**config.mk**
```make
export PLATFORM = ihp-sg13g2
export DESIGN_NAME = fixed_point_expand_flat
export DESIGN_NICKNAME = d
export VERILOG_FILES = /design/src/rtl/fixed_point_expand_if.sv /design/src/rtl/fixed_point_expand.sv /design/src/flat_wrapper.sv
export SDC_FILE = /design/constraint.sdc
export NUM_CORES = 1
export LEC_CHECK = 0
export ABC_CLOCK_PERIOD_IN_PS = 4000
export BUFFER_PORTS_ARGS = -buffer_cell sg13g2_buf_4
export CAP_MARGIN = 20
export CORE_UTILIZATION = 55
export DETAILED_ROUTE_END_ITERATION = 8
export PLACE_DENSITY = 0.9
export SLEW_MARGIN = 30
export SYNTH_ARGS = -nofsm -noshare
export SYNTH_HDL_FRONTEND = slang
export SYNTH_SLANG_ARGS = --single-unit
```
**constraint.sdc**
```tcl
create_clock -name clk -period 4 [get_ports clk]
set_clock_uncertainty 0.15 [all_clocks]
set_input_delay 0.4 -clock clk [delete_from_list [all_inputs] [get_ports clk]]
set_output_delay 0.4 -clock clk [all_outputs]
set_load 0.05 [all_outputs]
```
**src/rtl/fixed_point_expand_if.sv**
```systemverilog
// Stream, control and status bundle for fixed_point_expand.
// master = upstream/downstream environment, slave = the expander itself.
interface fixed_point_expand_if #(
  parameter int WIDTH_IN  = 8,
  parameter int WIDTH_OUT = 16,
  parameter int SHIFT_W   = 4,
  parameter int CNT_W     = 16
);
  logic                 in_valid;
  logic                 in_ready;
  logic [WIDTH_IN-1:0]  din;
  logic [SHIFT_W-1:0]   shift;
  logic                 out_valid;
  logic                 out_ready;
  logic [WIDTH_OUT-1:0] dout;
  logic                 sat_out;
  logic                 sat_flag;
  logic [CNT_W-1:0]     sat_count;
  logic                 clr;

  modport master (
    output in_valid, din, shift, out_ready, clr,
    input  in_ready, out_valid, dout, sat_out, sat_flag, sat_count
  );

  modport slave (
    input  in_valid, din, shift, out_ready, clr,
    output in_ready, out_valid, dout, sat_out, sat_flag, sat_count
  );
endinterface

```
**src/rtl/fixed_point_expand.sv**
```systemverilog
// Streaming fixed-point widener: extend, shift left by a runtime amount,
// saturate to WIDTH_OUT, and register the result behind a valid/ready stage.
module fixed_point_expand #(
  parameter int WIDTH_IN  = 8,
  parameter int WIDTH_OUT = 16,
  parameter int IS_SIGNED = 1,
  parameter int SHIFT_W   = 4,
  parameter int CNT_W     = 16
) (
  input logic                clk,
  input logic                rst,
  fixed_point_expand_if.slave bus
);

  // Wide enough that no shift amount can push a bit off the top before the range check.
  localparam int EXT_W = WIDTH_OUT + (1 << SHIFT_W);

  localparam logic [WIDTH_OUT-1:0] POS_SAT  = {1'b0, {(WIDTH_OUT-1){1'b1}}};
  localparam logic [WIDTH_OUT-1:0] NEG_SAT  = {1'b1, {(WIDTH_OUT-1){1'b0}}};
  localparam logic [WIDTH_OUT-1:0] ALL_ONES = '1;

  if (WIDTH_IN <= 0 || WIDTH_OUT < WIDTH_IN) begin : g_param_check
    $error("fixed_point_expand: need WIDTH_IN > 0 and WIDTH_OUT >= WIDTH_IN");
  end

  logic                 r_out_valid;
  logic [WIDTH_OUT-1:0] r_dout;
  logic                 r_sat_out;
  logic                 r_sat_flag;
  logic [CNT_W-1:0]     r_sat_count;

  logic                 w_in_ready;
  logic                 w_accept;
  logic                 w_sign;
  logic [EXT_W-1:0]     w_ext;
  logic [EXT_W-1:0]     w_shifted;
  logic [WIDTH_OUT-1:0] w_result;
  logic                 w_sat;

  assign w_in_ready = !r_out_valid || bus.out_ready;
  assign w_accept   = bus.in_valid && w_in_ready;

  assign w_sign    = (IS_SIGNED != 0) && bus.din[WIDTH_IN-1];
  assign w_ext     = {{(EXT_W-WIDTH_IN){w_sign}}, bus.din};
  assign w_shifted = w_ext << bus.shift;

  // Range check on the full-width shifted value, then pick the clamp value.
  always_comb begin
    w_result = w_shifted[WIDTH_OUT-1:0];
    w_sat    = 1'b0;
    if (IS_SIGNED != 0) begin
      // In range only if every bit from WIDTH_OUT-1 upward matches the sign.
      if (!((w_shifted[EXT_W-1:WIDTH_OUT-1] == '0) ||
            (w_shifted[EXT_W-1:WIDTH_OUT-1] == '1))) begin
        w_sat    = 1'b1;
        w_result = w_shifted[EXT_W-1] ? NEG_SAT : POS_SAT;
      end
    end else begin
      if (w_shifted[EXT_W-1:WIDTH_OUT] != '0) begin
        w_sat    = 1'b1;
        w_result = ALL_ONES;
      end
    end
  end

  // Output pipeline register: load on accept, drain on ready, otherwise hold.
  always_ff @(posedge clk or posedge rst) begin
    if (rst) begin
      r_out_valid <= 1'b0;
      r_dout      <= '0;
      r_sat_out   <= 1'b0;
    end else if (w_accept) begin
      r_out_valid <= 1'b1;
      r_dout      <= w_result;
      r_sat_out   <= w_sat;
    end else if (bus.out_ready) begin
      r_out_valid <= 1'b0;
    end
  end

  // Sticky saturation flag and clamped event counter; clear has priority.
  always_ff @(posedge clk or posedge rst) begin
    if (rst) begin
      r_sat_flag  <= 1'b0;
      r_sat_count <= '0;
    end else if (bus.clr) begin
      r_sat_flag  <= 1'b0;
      r_sat_count <= '0;
    end else if (w_accept && w_sat) begin
      r_sat_flag <= 1'b1;
      if (r_sat_count != '1) begin
        r_sat_count <= r_sat_count + CNT_W'(1);
      end
    end
  end

  assign bus.in_ready  = w_in_ready;
  assign bus.out_valid = r_out_valid;
  assign bus.dout      = r_dout;
  assign bus.sat_out   = r_sat_out;
  assign bus.sat_flag  = r_sat_flag;
  assign bus.sat_count = r_sat_count;

endmodule

```
**src/flat_wrapper.sv**
```systemverilog
// flat-port wrapper written by rule: the top's interface ports become plain ports
module fixed_point_expand_flat 
#(
  parameter int WIDTH_IN  = 8,
  parameter int WIDTH_OUT = 16,
  parameter int IS_SIGNED = 1,
  parameter int SHIFT_W   = 4,
  parameter int CNT_W     = 16
)
  (clk, rst, bus_in_valid, bus_din, bus_shift, bus_out_ready, bus_clr, bus_in_ready, bus_out_valid, bus_dout, bus_sat_out, bus_sat_flag, bus_sat_count);
  fixed_point_expand_if #(.WIDTH_IN(WIDTH_IN), .WIDTH_OUT(WIDTH_OUT), .SHIFT_W(SHIFT_W), .CNT_W(CNT_W)) bus_i ();
  input logic clk;
  input logic rst;
  input wire logic [$bits(bus_i.in_valid)-1:0] bus_in_valid;
  input wire logic [$bits(bus_i.din)-1:0] bus_din;
  input wire logic [$bits(bus_i.shift)-1:0] bus_shift;
  input wire logic [$bits(bus_i.out_ready)-1:0] bus_out_ready;
  input wire logic [$bits(bus_i.clr)-1:0] bus_clr;
  output wire logic [$bits(bus_i.in_ready)-1:0] bus_in_ready;
  output wire logic [$bits(bus_i.out_valid)-1:0] bus_out_valid;
  output wire logic [$bits(bus_i.dout)-1:0] bus_dout;
  output wire logic [$bits(bus_i.sat_out)-1:0] bus_sat_out;
  output wire logic [$bits(bus_i.sat_flag)-1:0] bus_sat_flag;
  output wire logic [$bits(bus_i.sat_count)-1:0] bus_sat_count;
  assign bus_i.in_valid = bus_in_valid;
  assign bus_i.din = bus_din;
  assign bus_i.shift = bus_shift;
  assign bus_i.out_ready = bus_out_ready;
  assign bus_i.clr = bus_clr;
  assign bus_in_ready = bus_i.in_ready;
  assign bus_out_valid = bus_i.out_valid;
  assign bus_dout = bus_i.dout;
  assign bus_sat_out = bus_i.sat_out;
  assign bus_sat_flag = bus_i.sat_flag;
  assign bus_sat_count = bus_i.sat_count;
  fixed_point_expand #(.WIDTH_IN(WIDTH_IN), .WIDTH_OUT(WIDTH_OUT), .IS_SIGNED(IS_SIGNED), .SHIFT_W(SHIFT_W), .CNT_W(CNT_W)) u_core (.clk(clk), .rst(rst), .bus(bus_i));
endmodule
```
**ihp-sg13g2_excerpts/config.mk**
```make
# Some lines of ihp-sg13g2/config.mk
# A value set with ?= is a default, which the design's own settings replace.
export DONT_USE_CELLS += \
sg13g2_lgcp_1 \
sg13g2_sighold \
sg13g2_slgcp_1 \
sg13g2_dfrbp_2
export IO_PLACER_V ?= Metal2
export IO_PLACER_H ?= Metal3
export CORE_MARGIN ?= 17.5
export PLACE_DENSITY ?= 0.65
export MIN_ROUTING_LAYER    ?= Metal2
export MAX_ROUTING_LAYER    ?= Metal5
```
**ihp-sg13g2_excerpts/tech.lef**
```lef
# Some lines of ihp-sg13g2/lef/sg13g2_tech.lef
LAYER Metal2
  TYPE ROUTING ;
  DIRECTION VERTICAL ;
  PITCH 0.48 ;
  WIDTH 0.20 ;
END Metal2
LAYER Metal3
  TYPE ROUTING ;
  DIRECTION HORIZONTAL ;
  PITCH 0.42 ;
  WIDTH 0.20 ;
END Metal3
LAYER Metal4
  TYPE ROUTING ;
  DIRECTION VERTICAL ;
  PITCH 0.48 ;
  WIDTH 0.20 ;
END Metal4
LAYER Metal5
  TYPE ROUTING ;
  DIRECTION HORIZONTAL ;
  PITCH 0.42 ;
  WIDTH 0.20 ;
END Metal5
# Some lines of ihp-sg13g2/lef/sg13g2_stdcell.lef
SITE CoreSite
  CLASS CORE ;
  SIZE 0.48 BY 3.78 ;
END CoreSite
```
**ihp-sg13g2_excerpts/setRC.tcl**
```tcl
# Some lines of ihp-sg13g2/setRC.tcl
# Resistance in kohm and capacitance in pF, per um of wire. Final timing uses extracted values instead.
set_layer_rc -layer Metal2 -resistance 2.53519E-03 -capacitance 1.69121E-04
set_layer_rc -layer Metal3 -resistance 1.54329E-03 -capacitance 1.82832E-04
set_layer_rc -layer Metal4 -resistance 6.31424E-04 -capacitance 1.66454E-04
set_layer_rc -layer Metal5 -resistance 6.84051E-04 -capacitance 8.57431E-05
set_wire_rc -signal -resistance 2.07259E-03 -capacitance 1.73072E-04
set_wire_rc -clock -resistance 2.48603E-03 -capacitance 1.44812E-04
```
**ihp-sg13g2_excerpts/cells.lib**
```liberty
/* Parts of the Liberty data used for synthesis and timing (excerpt, values as in the source). It
   holds, for a selection of cell families, the type with the most total area after synthesis of the
   first run. It also covers part of the worst setup path after layout of the first run. Delay
   tables are given for some arcs of that path. Where several tables fit an arc's edges, the slowest
   sets its delay; tables that set no delay on this path are left out. Everything else is left out.
   */
/* ihp-sg13g2/lib/sg13g2_stdcell_typ_1p20V_25C.lib */
library (sg13g2_stdcell_typ_1p20V_25C) {
  delay_model : table_lookup;
  capacitive_load_unit (1,pf);
  leakage_power_unit : "1pW";
  time_unit : "1ns";
  voltage_unit : "1V";
  nom_temperature : 25;
  nom_voltage : 1.2;
  operating_conditions (sg13g2_stdcell_typ_1p20V_25C) {
    process : 1;
    temperature : 25;
    voltage : 1.2;
  }
  lu_table_template (TIMING_DELAY_7x7ds1) {
    variable_1 : input_net_transition;
    variable_2 : total_output_net_capacitance;
  }
  cell (sg13g2_buf_4) {
    area : 14.5152;
    pin (X) {
      direction : "output";
      function : "A";
      max_capacitance : 1.2;
      timing () {
        related_pin : "A";
        timing_sense : positive_unate;
        timing_type : combinational;
        cell_rise (TIMING_DELAY_7x7ds1) {
          index_1 ("0.0186, 0.0966, 0.174, 0.3294, 0.6408, 1.263, 2.5074");
          index_2 ("0.001, 0.0936, 0.156, 0.2592, 0.432, 0.72, 1.2");
          values ( \
            "0.0708627, 0.146472, 0.190494, 0.262318, 0.382614, 0.582578, 0.915767", \
            "0.112562, 0.189354, 0.233147, 0.305124, 0.425221, 0.625319, 0.958699", \
            "0.142069, 0.221334, 0.264958, 0.336668, 0.456993, 0.657009, 0.989728", \
            "0.186016, 0.270647, 0.313167, 0.384914, 0.504516, 0.704125, 1.03711", \
            "0.250398, 0.343617, 0.387176, 0.458528, 0.576566, 0.774763, 1.10751", \
            "0.343592, 0.452729, 0.497676, 0.567669, 0.685707, 0.882699, 1.21466", \
            "0.476174, 0.609273, 0.659483, 0.731131, 0.84833, 1.04444, 1.3752" \
          );
        }
      }
    }
    pin (A) {
      direction : "input";
      capacitance : 0.00370215;
      rise_capacitance : 0.0038592;
      fall_capacitance : 0.00354511;
    }
  }
  cell (sg13g2_dfrbpq_1) {
    area : 48.9888;
    cell_leakage_power : 510.516;
    pin (Q) {
      direction : "output";
      function : "IQ";
      max_capacitance : 0.3;
    }
    pin (CLK) {
      direction : "input";
      capacitance : 0.00276968;
      rise_capacitance : 0.00296935;
      fall_capacitance : 0.00253673;
    }
    pin (D) {
      direction : "input";
      capacitance : 0.00141962;
      rise_capacitance : 0.00140953;
      fall_capacitance : 0.00142972;
    }
    pin (RESET_B) {
      direction : "input";
      capacitance : 0.00508666;
      rise_capacitance : 0.00509659;
      fall_capacitance : 0.00507838;
    }
    ff (IQ,IQN) {
      clear : "RESET_B'";
      clocked_on : "CLK";
      next_state : "D";
    }
  }
  cell (sg13g2_mux2_1) {
    area : 18.144;
    cell_leakage_power : 246.339;
    pin (X) {
      direction : "output";
      function : "(!S*A0)+(S*A1)";
      max_capacitance : 0.3;
    }
    pin (A0) {
      direction : "input";
      capacitance : 0.00278055;
      rise_capacitance : 0.00282301;
      fall_capacitance : 0.00273808;
    }
    pin (A1) {
      direction : "input";
      capacitance : 0.00288461;
      rise_capacitance : 0.0029269;
      fall_capacitance : 0.00284232;
    }
    pin (S) {
      direction : "input";
      capacitance : 0.00505031;
      rise_capacitance : 0.00509659;
      fall_capacitance : 0.00500403;
    }
  }
  cell (sg13g2_mux4_1) {
    area : 38.1024;
    pin (X) {
      direction : "output";
      function : "(A0*(!S0*!S1))+(A1*(S0*!S1))+(A2*(!S0*S1))+(A3*(S0*S1))";
      max_capacitance : 0.3;
      timing () {
        related_pin : "S1";
        timing_sense : positive_unate;
        timing_type : combinational;
        when : "(!A1 * A3 * S0)";
        cell_rise (TIMING_DELAY_7x7ds1) {
          index_1 ("0.0186, 0.0966, 0.174, 0.3294, 0.6408, 1.263, 2.5074");
          index_2 ("0.001, 0.0234, 0.039, 0.0648, 0.108, 0.18, 0.3");
          values ( \
            "0.0714862, 0.151422, 0.196118, 0.268271, 0.388302, 0.58796, 0.920707", \
            "0.103251, 0.183296, 0.228265, 0.300632, 0.420646, 0.62035, 0.952918", \
            "0.123719, 0.20492, 0.25008, 0.322731, 0.442776, 0.642655, 0.975288", \
            "0.151927, 0.23645, 0.281738, 0.354364, 0.474943, 0.674875, 1.00739", \
            "0.190877, 0.283406, 0.328524, 0.401289, 0.521714, 0.72145, 1.05466", \
            "0.242441, 0.349965, 0.397112, 0.470307, 0.589741, 0.790534, 1.12287", \
            "0.310828, 0.439547, 0.492397, 0.568034, 0.689024, 0.890243, 1.22302" \
          );
        }
      }
    }
    pin (A0) {
      direction : "input";
      capacitance : 0.0027824;
      rise_capacitance : 0.00282588;
      fall_capacitance : 0.00273892;
    }
    pin (A1) {
      direction : "input";
      capacitance : 0.00275974;
      rise_capacitance : 0.00280055;
      fall_capacitance : 0.00271894;
    }
    pin (A2) {
      direction : "input";
      capacitance : 0.00278105;
      rise_capacitance : 0.0028228;
      fall_capacitance : 0.0027393;
    }
    pin (A3) {
      direction : "input";
      capacitance : 0.00284281;
      rise_capacitance : 0.00288339;
      fall_capacitance : 0.00280222;
    }
    pin (S0) {
      direction : "input";
      capacitance : 0.00824878;
      rise_capacitance : 0.00983066;
      fall_capacitance : 0.0066669;
    }
    pin (S1) {
      direction : "input";
      capacitance : 0.00501805;
      rise_capacitance : 0.0050733;
      fall_capacitance : 0.0049628;
    }
  }
  cell (sg13g2_nand4_1) {
    area : 10.8864;
    pin (Y) {
      direction : "output";
      function : "!(A*B*C*D)";
      max_capacitance : 0.3;
      timing () {
        related_pin : "C";
        timing_sense : negative_unate;
        timing_type : combinational;
        cell_fall (TIMING_DELAY_7x7ds1) {
          index_1 ("0.0186, 0.0966, 0.174, 0.3294, 0.6408, 1.263, 2.5074");
          index_2 ("0.001, 0.0234, 0.039, 0.0648, 0.108, 0.18, 0.3");
          values ( \
            "0.0791897, 0.257114, 0.379621, 0.581898, 0.920276, 1.48483, 2.42468", \
            "0.10484, 0.287102, 0.410026, 0.612881, 0.951772, 1.51633, 2.45636", \
            "0.122763, 0.31317, 0.436788, 0.639716, 0.978718, 1.5433, 2.48382", \
            "0.149237, 0.359991, 0.487556, 0.692292, 1.03187, 1.59691, 2.53813", \
            "0.184844, 0.43981, 0.57861, 0.793643, 1.13878, 1.70466, 2.64554", \
            "0.231357, 0.56474, 0.728882, 0.968928, 1.3381, 1.91894, 2.86522", \
            "0.305536, 0.750595, 0.96008, 1.24848, 1.67121, 2.30329, 3.28792" \
          );
        }
      }
    }
    pin (A) {
      direction : "input";
      capacitance : 0.00287103;
      rise_capacitance : 0.00290247;
      fall_capacitance : 0.00283958;
    }
    pin (B) {
      direction : "input";
      capacitance : 0.00301034;
      rise_capacitance : 0.00310698;
      fall_capacitance : 0.00291369;
    }
    pin (C) {
      direction : "input";
      capacitance : 0.00302907;
      rise_capacitance : 0.00313842;
      fall_capacitance : 0.00291972;
    }
    pin (D) {
      direction : "input";
      capacitance : 0.00299934;
      rise_capacitance : 0.00312127;
      fall_capacitance : 0.00287742;
    }
  }
  cell (sg13g2_nor2_1) {
    area : 7.2576;
    cell_leakage_power : 82.9235;
    pin (Y) {
      direction : "output";
      function : "!(A+B)";
      max_capacitance : 0.3;
    }
    pin (A) {
      direction : "input";
      capacitance : 0.00304068;
      rise_capacitance : 0.00301218;
      fall_capacitance : 0.00306918;
    }
    pin (B) {
      direction : "input";
      capacitance : 0.00291906;
      rise_capacitance : 0.00299277;
      fall_capacitance : 0.00284534;
    }
  }
  cell (sg13g2_o21ai_1) {
    area : 9.072;
    cell_leakage_power : 126.64;
    pin (Y) {
      direction : "output";
      function : "!((A1+A2)*B1)";
      max_capacitance : 0.3;
    }
    pin (A1) {
      direction : "input";
      capacitance : 0.00337155;
      rise_capacitance : 0.00346418;
      fall_capacitance : 0.00327892;
    }
    pin (A2) {
      direction : "input";
      capacitance : 0.0033406;
      rise_capacitance : 0.00352754;
      fall_capacitance : 0.00315366;
    }
    pin (B1) {
      direction : "input";
      capacitance : 0.00320963;
      rise_capacitance : 0.00329962;
      fall_capacitance : 0.00311964;
    }
  }
}
```
### Yosys cells after proc, flatten, opt, wreduce, memory -nomap -nowiden

Index checks and enable logic that the tools add are counted.

| word-level totals | value |
|---|---|
| output and inout bits | 36 |
| input bits | 17 |
| flip-flop bits (word level) | 35 |
| logic and storage cells | 29 |

| cells by class | value |
|---|---|
| add/subtract/negate cells | 1 |
| shift-type cells | 1 |
| eq/ne operators | 2 |
| muxes and demuxes | 10 |
| reductions and logical operators | 10 |

Operators with widths:

| cell | number |
|---|---|
| $mux 16 | 5 |
| $shl 32x4->32 | 1 |
| $eq 17x17->1 const B | 1 |
| $logic_not 17->1 | 1 |
| $add 16x1->16 const B | 1 |
| $ne 16x16->1 const B | 1 |
| $reduce_bool 2->1 | 3 |
| $mux 1 | 5 |
| $logic_and 1x1->1 | 2 |
| $logic_or 1x1->1 | 2 |
| $reduce_and 2->1 | 1 |
| $logic_not 1->1 | 1 |

### Logic depth before layout (Yosys ltp)

Gate-level depths: netlist of the first run.

| logic depth | value |
|---|---|
| word-level depth | 7 |
| depth in mapped cells | 11 |
| depth with buffers taken out | 7 |

### Least setup slack after synthesis of the first run

Ideal clock, no wire load.

| path | value |
|---|---|
| path kind | input port to flip-flop |
| start point | input bus_shift[1] |
| end point | register u_core.r_sat_count[9] (netlist: u_core.bus.sat_count[9]) |
| stages on the path | 10 |
| slack | 2132 ps |
| arrival | 1596 ps |
| required time | 3728 ps |
| buffers on the path | 3 |
| library setup time | 122 ps |
| cell sequence | buf_8 > buf_8 > mux4_1 > or2_1 > nor4_2 > o21ai_1 > nand2_2 > buf_4 > nor4_2 > mux2_1 |

| on the way | value |
|---|---|
| word-level cells in the longest chain between the ends | 7 |

RTL lines:

| what | line | RTL |
|---|---|---|
| from (decl) | flat_wrapper.sv:16 | `input wire logic [$bits(bus_i.shift)-1:0] bus_shift;` |
| $shl 32x4->32 * | fixed_point_expand.sv:45 | `assign w_shifted = w_ext << bus.shift;` |
| $eq 17x17->1 / $logic_not 17->1 (equally long branches) | fixed_point_expand.sv:54, fixed_point_expand.sv:53 |  |
| $logic_or 1x1->1 * | fixed_point_expand.sv:53 | `if (!((w_shifted[EXT_W-1:WIDTH_OUT-1] == '0) \|\|` |
| $mux 1 * | fixed_point_expand.sv:53 |  |
| $logic_and 1x1->1 * | fixed_point_expand.sv:89 | `end else if (w_accept && w_sat) begin` |
| $reduce_bool 2->1 (no source line) * | - |  |
| $reduce_and 2->1 (no source line) * | - |  |
| to (signal assigned) | fixed_point_expand.sv:92 | `r_sat_count <= r_sat_count + CNT_W'(1);` |
| to (decl) | fixed_point_expand.sv:30 | `logic [CNT_W-1:0] r_sat_count;` |

Every way passes the cells marked *; elsewhere a longest branch is shown, timed or not.
A chain may end at the register's enable or synchronous reset.

### Final worst setup path of the first run

| path | value |
|---|---|
| start point | input bus_shift[1] |
| end point | register u_core.r_sat_count[10] (netlist: u_core.bus.sat_count[10]) |

Same word-level chain as after synthesis.

### The excerpt's cells in the synthesized netlist of the first run

Cells by type:

| library cell | number | area of all instances (sq um) |
|---|---|---|
| dfrbpq_1 | 35 | 1714.6 |
| mux2_1 | 21 | 381.0 |
| nor2_1 | 38 | 275.8 |
| o21ai_1 | 25 | 226.8 |
| mux4_1 | 4 | 152.4 |
| nand4_1 | 4 | 43.5 |
| buf_4 | 1 | 14.5 |
| types not in the excerpt (25) | 162 | 1522.1 |
| total | 290 | 4330.7 |

### Slew, load and delay along the final worst setup path of the first run

Loads are pin plus wire capacitance. Wire resistance can move a delay away from a plain table lookup.

| launch | value |
|---|---|
| path kind | input port to flip-flop |
| arrival at the input port | 0.4000 ns |

Arcs:

| library cell | timing arc | transitions | input wire delay (ns) | input slew (ns) | fanout | load capacitance (pF) | arc delay (ns) | output arrival (ns) |
|---|---|---|---|---|---|---|---|---|
| buf_4 | A->X | rise->rise | 0.0000 | 0.0001 | 2 | 0.0083 | 0.0669 | 0.4670 |
| buf_1 | A->X | rise->rise | 0.0000 | 0.0250 | 8 | 0.0486 | 0.1882 | 0.6552 |
| buf_1 | A->X | rise->rise | 0.0004 | 0.2025 | 8 | 0.0348 | 0.2082 | 0.8638 |
| mux4_1 | S1->X | rise->rise | 0.0003 | 0.1478 | 4 | 0.0211 | 0.1891 | 1.0533 |
| nand4_1 | C->Y | rise->fall | 0.0002 | 0.1069 | 1 | 0.0038 | 0.1300 | 1.1835 |
| o21ai_1 | B1->Y | fall->rise | 0.0000 | 0.1072 | 1 | 0.0047 | 0.0682 | 1.2517 |
| nand4_1 | D->Y | rise->fall | 0.0000 | 0.0908 | 8 | 0.0341 | 0.3719 | 1.6236 |
| nand2_2 | A->Y | fall->rise | 0.0003 | 0.3918 | 4 | 0.0131 | 0.1056 | 1.7295 |
| buf_1 | A->X | rise->rise | 0.0000 | 0.0923 | 8 | 0.0372 | 0.1856 | 1.9152 |
| nor4_1 | A->Y | rise->fall | 0.0004 | 0.1569 | 1 | 0.0065 | 0.1004 | 2.0160 |
| mux2_1 | S->X | fall->rise | 0.0001 | 0.0655 | 1 | 0.0031 | 0.1421 | 2.1582 |

| end of the path | value |
|---|---|
| arrival | 2.1582 ns |
| required time | 3.9506 ns |
| slack | 1.7924 ns |

==> results of run 1 <==
-- worst paths after layout --
check,start,to,slack [ps],cells after the start
setup reg to reg,u_core.bus.sat_count[0]$_DFFE_PP0P_,u_core.bus.sat_count[10]$_DFFE_PP0P_,2380,6
max in group asynchronous,rst,u_core.bus.sat_count[2]$_DFFE_PP0P_,2890,4
hold / removal,u_core.bus.dout[4]$_DFFE_PP0P_,u_core.bus.dout[4]$_DFFE_PP0P_,140,2
min in group asynchronous,rst,u_core.bus.dout[13]$_DFFE_PP0P_,320,2
hold reg to reg,u_core.bus.dout[4]$_DFFE_PP0P_,u_core.bus.dout[4]$_DFFE_PP0P_,140,2
setup / recovery,bus_shift[1],u_core.bus.sat_count[10]$_DFFE_PP0P_,1790,11
-- layout by cell type, fill, tap and decap left out, types with 4 or more instances in the layout --
master	netlist	layout
mux4_1	4	4
inv_1	21	26
nor2_1	38	38
nor4_1	11	11
nor3_1	11	11
buf_4	1	61
a22oi_1	6	6
o21ai_1	25	25
nand3_1	10	10
nand2_1	23	23
a221oi_1	4	4
mux2_1	21	21
a21oi_1	19	19
nand4_1	4	4
buf_1	13	28
nand2b_1	4	4
nor2b_1	9	9
dfrbpq_1	35	35
and2_1	7	7
-- registers in the layout, summed over array words and instances (netlist names) --
register	cells
u_core.bus.sat_flag	1
u_core.bus.dout	16
u_core.bus.out_valid	1
u_core.bus.sat_out	1
u_core.bus.sat_count	16
-- through the flow --
stage / hold WS [ps] / power (W)
2_1_floorplan: 259 / 0.000637
3_3_place_gp: 127 / 0.000696
3_5_place_dp: 130 / 0.000700
4_1_cts: 142 / 0.000869
5_1_grt: 154 / 0.000900
6_report: 139 / 0.000864
-- cells by family after synthesis --
family                 synth area share (%)
AO/OA/AOI/OAI                          12.4
multiplexers                           12.3
buffers and inverters                  8.09
flip-flops                             39.6
AND/OR/NAND/NOR                        26.6
XOR/XNOR                               1.01
-- power by group --
| group | switching, W | total [W] | internal [W] |
|---|---|---|---|
| Combinational | 0.000112 | 0.000179 | 0.0000678 |
| Sequential | 0.0000112 | 0.000516 | 0.000504 |
| Clock | 0.0000828 | 0.000169 | 0.0000861 |
| Total | 0.000205 | 0.000864 | 0.000658 |
-- critical path: stages --
cell and delay, ps:
buf_4 70, buf_1 190, buf_1 210, mux4_1 190
nand4_1 130, o21ai_1 70, nand4_1 370, nand2_2 110
buf_1 190, nor4_1 100, mux2_1 140
-- layer usage --
metal | vias to the layer above | GRT usage, %
Metal1 | 1185 | -
Metal4 | 2 | 0
Metal2 | 1038 | 20.5
Metal3 | 63 | 12.3
Metal5 | - | 0
-- cell type report --
| class | count | share of cell area, % |
|---|---|---|
| Sequential cell | 35 | 32.9 |
| Clock inverter | 5 | 0.522 |
| Timing Repair Buffer | 80 | 18.4 |
| Multi-Input combinational cell | 213 | 43.4 |
| Inverter | 22 | 2.33 |
| Clock buffer | 9 | 2.50 |
==> results.sh, run 1 <==
export IMPL_dp_cells=350
export IMPL_synth_most_common_cell="nor2_1"
export IMPL_die_y_um=124
export IMPL_grt_pass1_vias=2353
export IMPL_row_count=23
export IMPL_die_w_um=124
export IMPL_synth_largest_area_cell="dfrbpq_1"
export IMPL_multi_input_area_sq_mm=0.00227
export IMPL_clk_insertion_delay_late_ps=220
export IMPL_fmax_mhz=453
export IMPL_synth_area_leaders="dfrbpq_1, mux2_1, nor2_1"
export IMPL_grt_overflow=0
export IMPL_crit_type="input pin to flop"
export IMPL_synthFlopType="dfrbpq_1"
export IMPL_synth_commonest_cells="nor2_1, dfrbpq_1, o21ai_1"
export IMPL_final_util_pct=68.0
export IMPL_cts_tree="built"
export IMPL_netlist_area_sq_mm=0.00433
export IMPL_numCtsBuffers=9
export IMPL_ys_warn_count=1
export IMPL_seq_area_frac_synth_pct=39.6
export IMPL_startpoint_type="input pin"
export IMPL_cts_sinks=35
export IMPL_clock_path_buffers=2
export IMPL_coreArea_sq_mm=0.00768
export IMPL_synthCells=290
export IMPL_hold_class="flop to flop"
export IMPL_synth_area_per_cell_sq_um=14.9
export IMPL_initial_utilization_pct=56.4
export IMPL_ioPinCount=53
export IMPL_clkTransAtPathRegs_ps=40
export IMPL_grt_pass1_wl_mm=14.2
export IMPL_antenna_cells=0
export IMPL_cts_resized_gates=0
export IMPL_syn2layout_area_growth_pct=20.5
export IMPL_yosys_cell_types_count=32
export IMPL_viasPerCell=6.29
export IMPL_setup_viol=0
export IMPL_drv_fanout=0
export IMPL_avgRoutedWirePerCell_um=23.3
export IMPL_cp_arrival_ps=2160
export IMPL_end_kind="flop"
export IMPL_drive_above_1_share_pct=17.9
export IMPL_status="completed"
export IMPL_postRouteWirelength_mm=8.48
export IMPL_gp_congestion=0.514
export IMPL_tns_ps=0
export IMPL_num_vias=2288
export IMPL_dr_pass1_iters=4
export IMPL_placed_area_sq_mm=0.00506
export IMPL_tap_cells=0
export IMPL_critPathRequiredTime_ps=3950
export IMPL_ys_ff_latch=35
export IMPL_io_buffers=52
export IMPL_top_layer_used="Metal5"
export IMPL_maxSlewHeadroom_pct=84.4
export IMPL_powerDensity_mw_per_mm2=166
export IMPL_stdcell_area_sq_mm=0.00522
export IMPL_pre_cts_slack_ps=1580
export IMPL_wl_metal3_mm=3.81
export IMPL_ant_nets=0
export IMPL_grt_antenna_before_repair=0
export IMPL_worstMarginPinSlew_ps=392
export IMPL_drc=0
export IMPL_cap_violations=0
export IMPL_hold_viol=0
export IMPL_synth_top_area_share_pct=39.6
export IMPL_final_cells=364
export IMPL_track_usage_pct=7.94
export IMPL_fin_crit_ps=2210
export IMPL_syn_nets=307
export IMPL_ctsRootBufferMaster="buf_4"
export IMPL_vdd_ir_drop_max_mv=0.972
export IMPL_holdBufCountCts=0
export IMPL_metal2Wirelength_mm=4.43
export IMPL_dr_first_iter_drc_count=134
export IMPL_rsz0062_at_grt="no"
export IMPL_layout_setup_ws_ps=1790
export IMPL_grt_max_degree=9
export IMPL_ctsHtreeMaxLevel=3
export IMPL_nNetsFinal=378
export IMPL_post_route_period_util_pct=55.2
export IMPL_slew_violations=0
export IMPL_critPathMaxFanout=8
export IMPL_die_area_sq_mm=0.0153
export IMPL_route_metal4_wl_um=221
export IMPL_dp_final_hpwl_mm=6.78
export IMPL_cts_setup_buffers=0
export IMPL_ff_latch_area_sq_mm=0.00171
export IMPL_nFillCells=400
export IMPL_p_leak_nw=182
No activity file was read; power rests on OpenSTA's default activity.
==> inputs of run 2 (changes only) <==
- ABC_CLOCK_PERIOD_IN_PS: 4000 -> 1800
- CORE_UTILIZATION: 55 -> 51
- PLACE_DENSITY: 0.9 -> 0.88
- clock period: 4 -> 1.8 ns (I/O delays scaled with it)
==> results.sh, run 2 (same netlist as run 1, synthesis figures left out) <==
export IMPL_avgRoutedWirePerCell_um=23.8
export IMPL_end_kind="flop"
export IMPL_grt_antenna_before_repair=0
export IMPL_layout_commonest_cell="buf_4"
export IMPL_initial_utilization_pct=52.1
export IMPL_critPathMaxFanout=7
export IMPL_dr_first_iter_drc_count=244
export IMPL_clock_path_buffers=2
export IMPL_antenna_cells=0
export IMPL_ant_nets=0
export IMPL_dp_final_hpwl_mm=6.97
export IMPL_post_route_period_util_pct=92.1
export IMPL_metal2Wirelength_mm=4.82
export IMPL_layout_setup_ws_ps=141
export IMPL_status="completed"
export IMPL_row_count=24
export IMPL_rsz0062_at_grt="no"
export IMPL_dr_pass1_iters=4
export IMPL_ioPinCount=53
export IMPL_ctsHtreeMaxLevel=3
export IMPL_slew_violations=0
export IMPL_holdPathStages=3
export IMPL_whs_ps=58.1
export IMPL_die_y_um=127
export IMPL_cp_arrival_ps=1610
export IMPL_num_vias=2338
export IMPL_cts_sinks=35
export IMPL_startpoint_type="flop"
export IMPL_ctsRootBufferMaster="buf_4"
export IMPL_vdd_ir_drop_max_mv=7.48
export IMPL_cts_tree="built"
export IMPL_maxSlewHeadroom_pct=90.5
export IMPL_final_cell_mix="buf_4, nor2_1, dfrbpq_1"
export IMPL_coreArea_sq_mm=0.00832
export IMPL_clkTransAtPathRegs_ps=40
export IMPL_grt_overflow=0
export IMPL_viasPerCell=6.28
export IMPL_pre_cts_slack_ps=15.6
export IMPL_wl_metal3_mm=3.72
export IMPL_worstMarginPinSlew_ps=239
export IMPL_postRouteWirelength_mm=8.85
export IMPL_final_util_pct=63.9
export IMPL_grt_max_degree=9
export IMPL_hold_start="bus_clr"
export IMPL_io_buffers=52
export IMPL_drive_above_1_share_pct=18.5
export IMPL_total_power_w=0.00193
export IMPL_cap_violations=0
export IMPL_cts_setup_buffers=0
export IMPL_track_usage_pct=8.02
export IMPL_drv_fanout=0
export IMPL_numCtsBuffers=9
export IMPL_critPathRequiredTime_ps=1750
export IMPL_tns_ps=0
export IMPL_hold_class="input pin to flop"
export IMPL_r2r_cells=6
export IMPL_fmax_mhz=603
export IMPL_gp_congestion=0.488
export IMPL_nNetsFinal=386
export IMPL_tap_cells=0
export IMPL_fin_crit_ps=1660
export IMPL_reg2reg_setup_slack_ps=140
export IMPL_syn2layout_area_growth_pct=22.7
export IMPL_hold_end="u_core.bus.sat_count[11]$_DFFE_PP0P_"
export IMPL_powerDensity_mw_per_mm2=364
export IMPL_route_metal4_wl_um=305
export IMPL_hold_viol=0
export IMPL_p_leak_nw=220
export IMPL_crit_type="flop to flop"
export IMPL_worstReg2RegStart="u_core.bus.sat_count[1]$_DFFE_PP0P_"
export IMPL_die_w_um=127
export IMPL_grt_pass1_vias=2383
export IMPL_setup_viol=0
export IMPL_die_area_sq_mm=0.0162
export IMPL_clk_insertion_delay_late_ps=230
export IMPL_grt_pass1_wl_mm=14.7
export IMPL_r2r_end="u_core.bus.sat_count[10]$_DFFE_PP0P_"
export IMPL_drc=0
[run 2: layout make-up]
type / count / area, sq um
fill: 444 / 3000
clock inverter: 5 / 27.2
inverter: 22 / 122
clock buffer: 9 / 131
timing repair buffer: 88 / 1050
multi-input combinational: 213 / 2270
sequential: 35 / 1710
[run 2: worst max path at each step]
stage / start / to / slack (ps) / depth (start not counted)
5_1_grt: u_core.bus.sat_count[1]$_DFFE_PP0P_ / u_core.bus.sat_count[10]$_DFFE_PP0P_ / 50 / 6
2_1_floorplan: u_core.bus.out_valid$_DFFE_PP0P_ / u_core.bus.sat_count[4]$_DFFE_PP0P_ / 60 / 7
6_report: u_core.bus.sat_count[1]$_DFFE_PP0P_ / u_core.bus.sat_count[10]$_DFFE_PP0P_ / 140 / 6
3_5_place_dp: bus_shift[1] / u_core.bus.sat_count[10]$_DFFE_PP0P_ / 20 / 10
3_3_place_gp: bus_shift[1] / u_core.bus.sat_count[2]$_DFFE_PP0P_ / 100 / 10
4_1_cts: u_core.bus.sat_count[1]$_DFFE_PP0P_ / u_core.bus.sat_count[10]$_DFFE_PP0P_ / 170 / 6
[run 2: timing repair]
item,in CTS,in global routing
hold buffers,1,0
endpoints found under the hold margin,1,0
gates resized for setup,0,0
[run 2: worst max-delay path: stages (launching register included)]
cell and delay [ps]:
dfrbpq_1 250, and4_1 230, and4_1 220, and4_1 260
buf_1 190, nor4_1 90, mux2_1 140
[run 2: stage by stage]
step                      instances  cell area, sq um
final                           372              5310
after global routing            372              5310
after CTS                       372              5310
after detailed placement        357              5140
after global placement          357              5140
after floorplan                 290              4330
[run 2: layer usage]
layer	part of all wire, %	GRT usage [%]
Metal4	3.4	0.475
Metal3	42	11.5
Metal5	0	0
Metal2	55	21.4
[run 2: power breakdown]
| part | internal (W) | switching [W] | total [W] |
|---|---|---|---|
| logic | 0.000158 | 0.000252 | 0.000410 |
| registers | 0.00112 | 0.0000232 | 0.00114 |
| clock network | 0.000191 | 0.000189 | 0.000380 |
| total | 0.00147 | 0.000464 | 0.00193 |
==> inputs of run 3 (changes only) <==
- CORE_ASPECT_RATIO: unset -> 1.25
==> results.sh, run 3 (same netlist as run 1, synthesis figures left out) <==
export IMPL_ctsHtreeMaxLevel=3
export IMPL_grt_antenna_before_repair=0
export IMPL_power_share_clock_pct=19.4
export IMPL_clkTransAtPathRegs_ps=40
export IMPL_cp_arrival_ps=1580
export IMPL_crit_chain="and4_1 -> and4_1 -> and4_1 -> buf_1 -> nor3_1 -> mux2_1"
export IMPL_track_usage_pct=8.12
export IMPL_cap_violations=0
export IMPL_worstMarginPinSlew_ps=230
export IMPL_gp_congestion=0.518
export IMPL_switching_share_pct=24.1
export IMPL_rsz0062_at_grt="no"
export IMPL_die_w_um=117
export IMPL_seq_power_share_pct=59.1
export IMPL_cts_sinks=35
export IMPL_post_route_period_util_pct=90.3
export IMPL_hold_class="input pin to flop"
export IMPL_critPathMaxFanout=8
export IMPL_status="completed"
export IMPL_setup_viol=0
export IMPL_cp_top_family="simple AND/OR/NAND/NOR gates"
export IMPL_grt_pass1_wl_mm=15.0
export IMPL_cts_tree="built"
export IMPL_drv_fanout=0
export IMPL_r2r_cells=6
export IMPL_p_int_w=0.00147
export IMPL_drive_above_1_share_pct=18.6
export IMPL_layout_commonest_cell="buf_4"
export IMPL_clk_insertion_delay_late_ps=220
export IMPL_nFillCells=413
export IMPL_wl_metal3_mm=3.52
export IMPL_metal2Wirelength_mm=5.35
export IMPL_nNetsFinal=390
export IMPL_grt_overflow=0
export IMPL_avgRoutedWirePerCell_um=24.9
export IMPL_dp_final_hpwl_mm=7.55
export IMPL_worstReg2RegStart="u_core.bus.sat_count[1]$_DFFE_PP0P_"
export IMPL_max_stage_delay_ps=260
export IMPL_fin_crit_ps=1630
export IMPL_cp_startpoint="u_core.bus.sat_count[1]$_DFFE_PP0P_"
export IMPL_endpoint="u_core.bus.sat_count[0]$_DFFE_PP0P_"
export IMPL_end_kind="flop"
export IMPL_whs_ps=63.6
export IMPL_die_area_sq_mm=0.0162
export IMPL_cp_slowest_cell="and4_1"
export IMPL_power_switching_w=0.000467
export IMPL_route_metal4_wl_um=501
export IMPL_p_leak_nw=203
export IMPL_cpMostUsedCell="and4_1"
export IMPL_dr_first_iter_drc_count=120
export IMPL_postRouteWirelength_mm=9.36
export IMPL_die_y_um=138
export IMPL_tap_cells=0
export IMPL_drc=0
export IMPL_dr_pass1_iters=4
export IMPL_grt_pass1_vias=2276
export IMPL_clock_path_buffers=2
export IMPL_powerDensity_mw_per_mm2=362
export IMPL_row_count=26
export IMPL_numCtsBuffers=9
export IMPL_syn2layout_area_growth_pct=23.6
export IMPL_viasPerCell=6.44
export IMPL_slew_violations=0
export IMPL_grt_max_degree=9
export IMPL_reg2reg_setup_slack_ps=170
export IMPL_ioPinCount=53
export IMPL_combPwrFrac_pct=21.5
export IMPL_ctsRootBufferMaster="buf_4"
export IMPL_ant_nets=0
export IMPL_antenna_cells=0
export IMPL_startpoint_type="flop"
export IMPL_final_cell_mix="buf_4, nor2_1, dfrbpq_1"
export IMPL_r2r_end="u_core.bus.sat_count[0]$_DFFE_PP0P_"
export IMPL_fmax_mhz=615
export IMPL_total_power_w=0.00194
export IMPL_crit_cells=6
export IMPL_vdd_ir_drop_max_mv=1.70
export IMPL_maxSlewHeadroom_pct=90.8
export IMPL_io_buffers=52
export IMPL_hold_viol=0
export IMPL_coreArea_sq_mm=0.00807
export IMPL_tns_ps=0
export IMPL_crit_type="flop to flop"
export IMPL_num_vias=2421
export IMPL_initial_utilization_pct=53.7
export IMPL_path_buf_inv=1
export IMPL_critPathRequiredTime_ps=1760
[run 3: timing repair]
item | 4_1_cts | 5_1_grt
hold buffers | 1 | 0
setup buffers | 0 | 0
endpoints found under the hold margin | 1 | 0
gates resized for setup | 0 | 0
endpoints found under the setup margin | 0 | 0
[run 3: through the flow]
step	std cells	setup WS (ps)	utilization, %	instance area [sq um]
detailed placement	361	9.77	64.2	5180
global route	376	56.1	66.4	5350
global placement	361	108	64.2	5180
floorplan	290	59.0	-	4330
CTS	376	193	66.4	5350
finish	376	174	66.4	5350
[run 3: cell type report]
cell class | instances | area (sq um) | area share, %
clock buffer | 9 | 131 | 2.44
clock inverter | 5 | 27.2 | 0.508
inverter | 22 | 122 | 2.27
multi-input combinational | 213 | 2270 | 42.3
sequential | 35 | 1710 | 32.0
timing repair buffer | 92 | 1090 | 20.4
[run 3: metal layers]
metal / global-route usage [%] / vias up / share of wire, %
Metal1: - / 1215 / -
Metal2: 24.1 / 1101 / 57
Metal3: 10.1 / 105 / 38
Metal4: 0 / 0 / 5.4
Metal5: 0 / - / 0
[run 3: worst min path at each step]
stage                                         from                                    to  slack, ps  cells past startpoint
finish                               bus_out_ready      u_core.bus.out_valid$_DFFE_PP0P_         60                      3
global route                               bus_clr  u_core.bus.sat_count[11]$_DFFE_PP0P_         50                      3
CTS                                  bus_out_ready      u_core.bus.out_valid$_DFFE_PP0P_         60                      3
detailed placement  u_core.bus.dout[3]$_DFFE_PP0P_        u_core.bus.dout[3]$_DFFE_PP0P_        130                      2
global placement    u_core.bus.dout[7]$_DFFE_PP0P_        u_core.bus.dout[7]$_DFFE_PP0P_        130                      2
floorplan                             bus_in_valid      u_core.bus.out_valid$_DFFE_PP0P_        130                      1
[run 3: tightest hold or removal path, stage by stage]
cell      delay [ps]
buf_4             60
nand2b_1         100
nand2b_1          60
[run 3: power by group through the flow]
stage                     Sequential (W)  Clock (W)  Combinational [W]
final                            0.00115   0.000376           0.000417
after global routing             0.00115   0.000422           0.000444
after CTS                        0.00115   0.000383           0.000417
after detailed placement         0.00116          0           0.000415
after global placement           0.00116          0           0.000402
after floorplan                  0.00125          0           0.000163
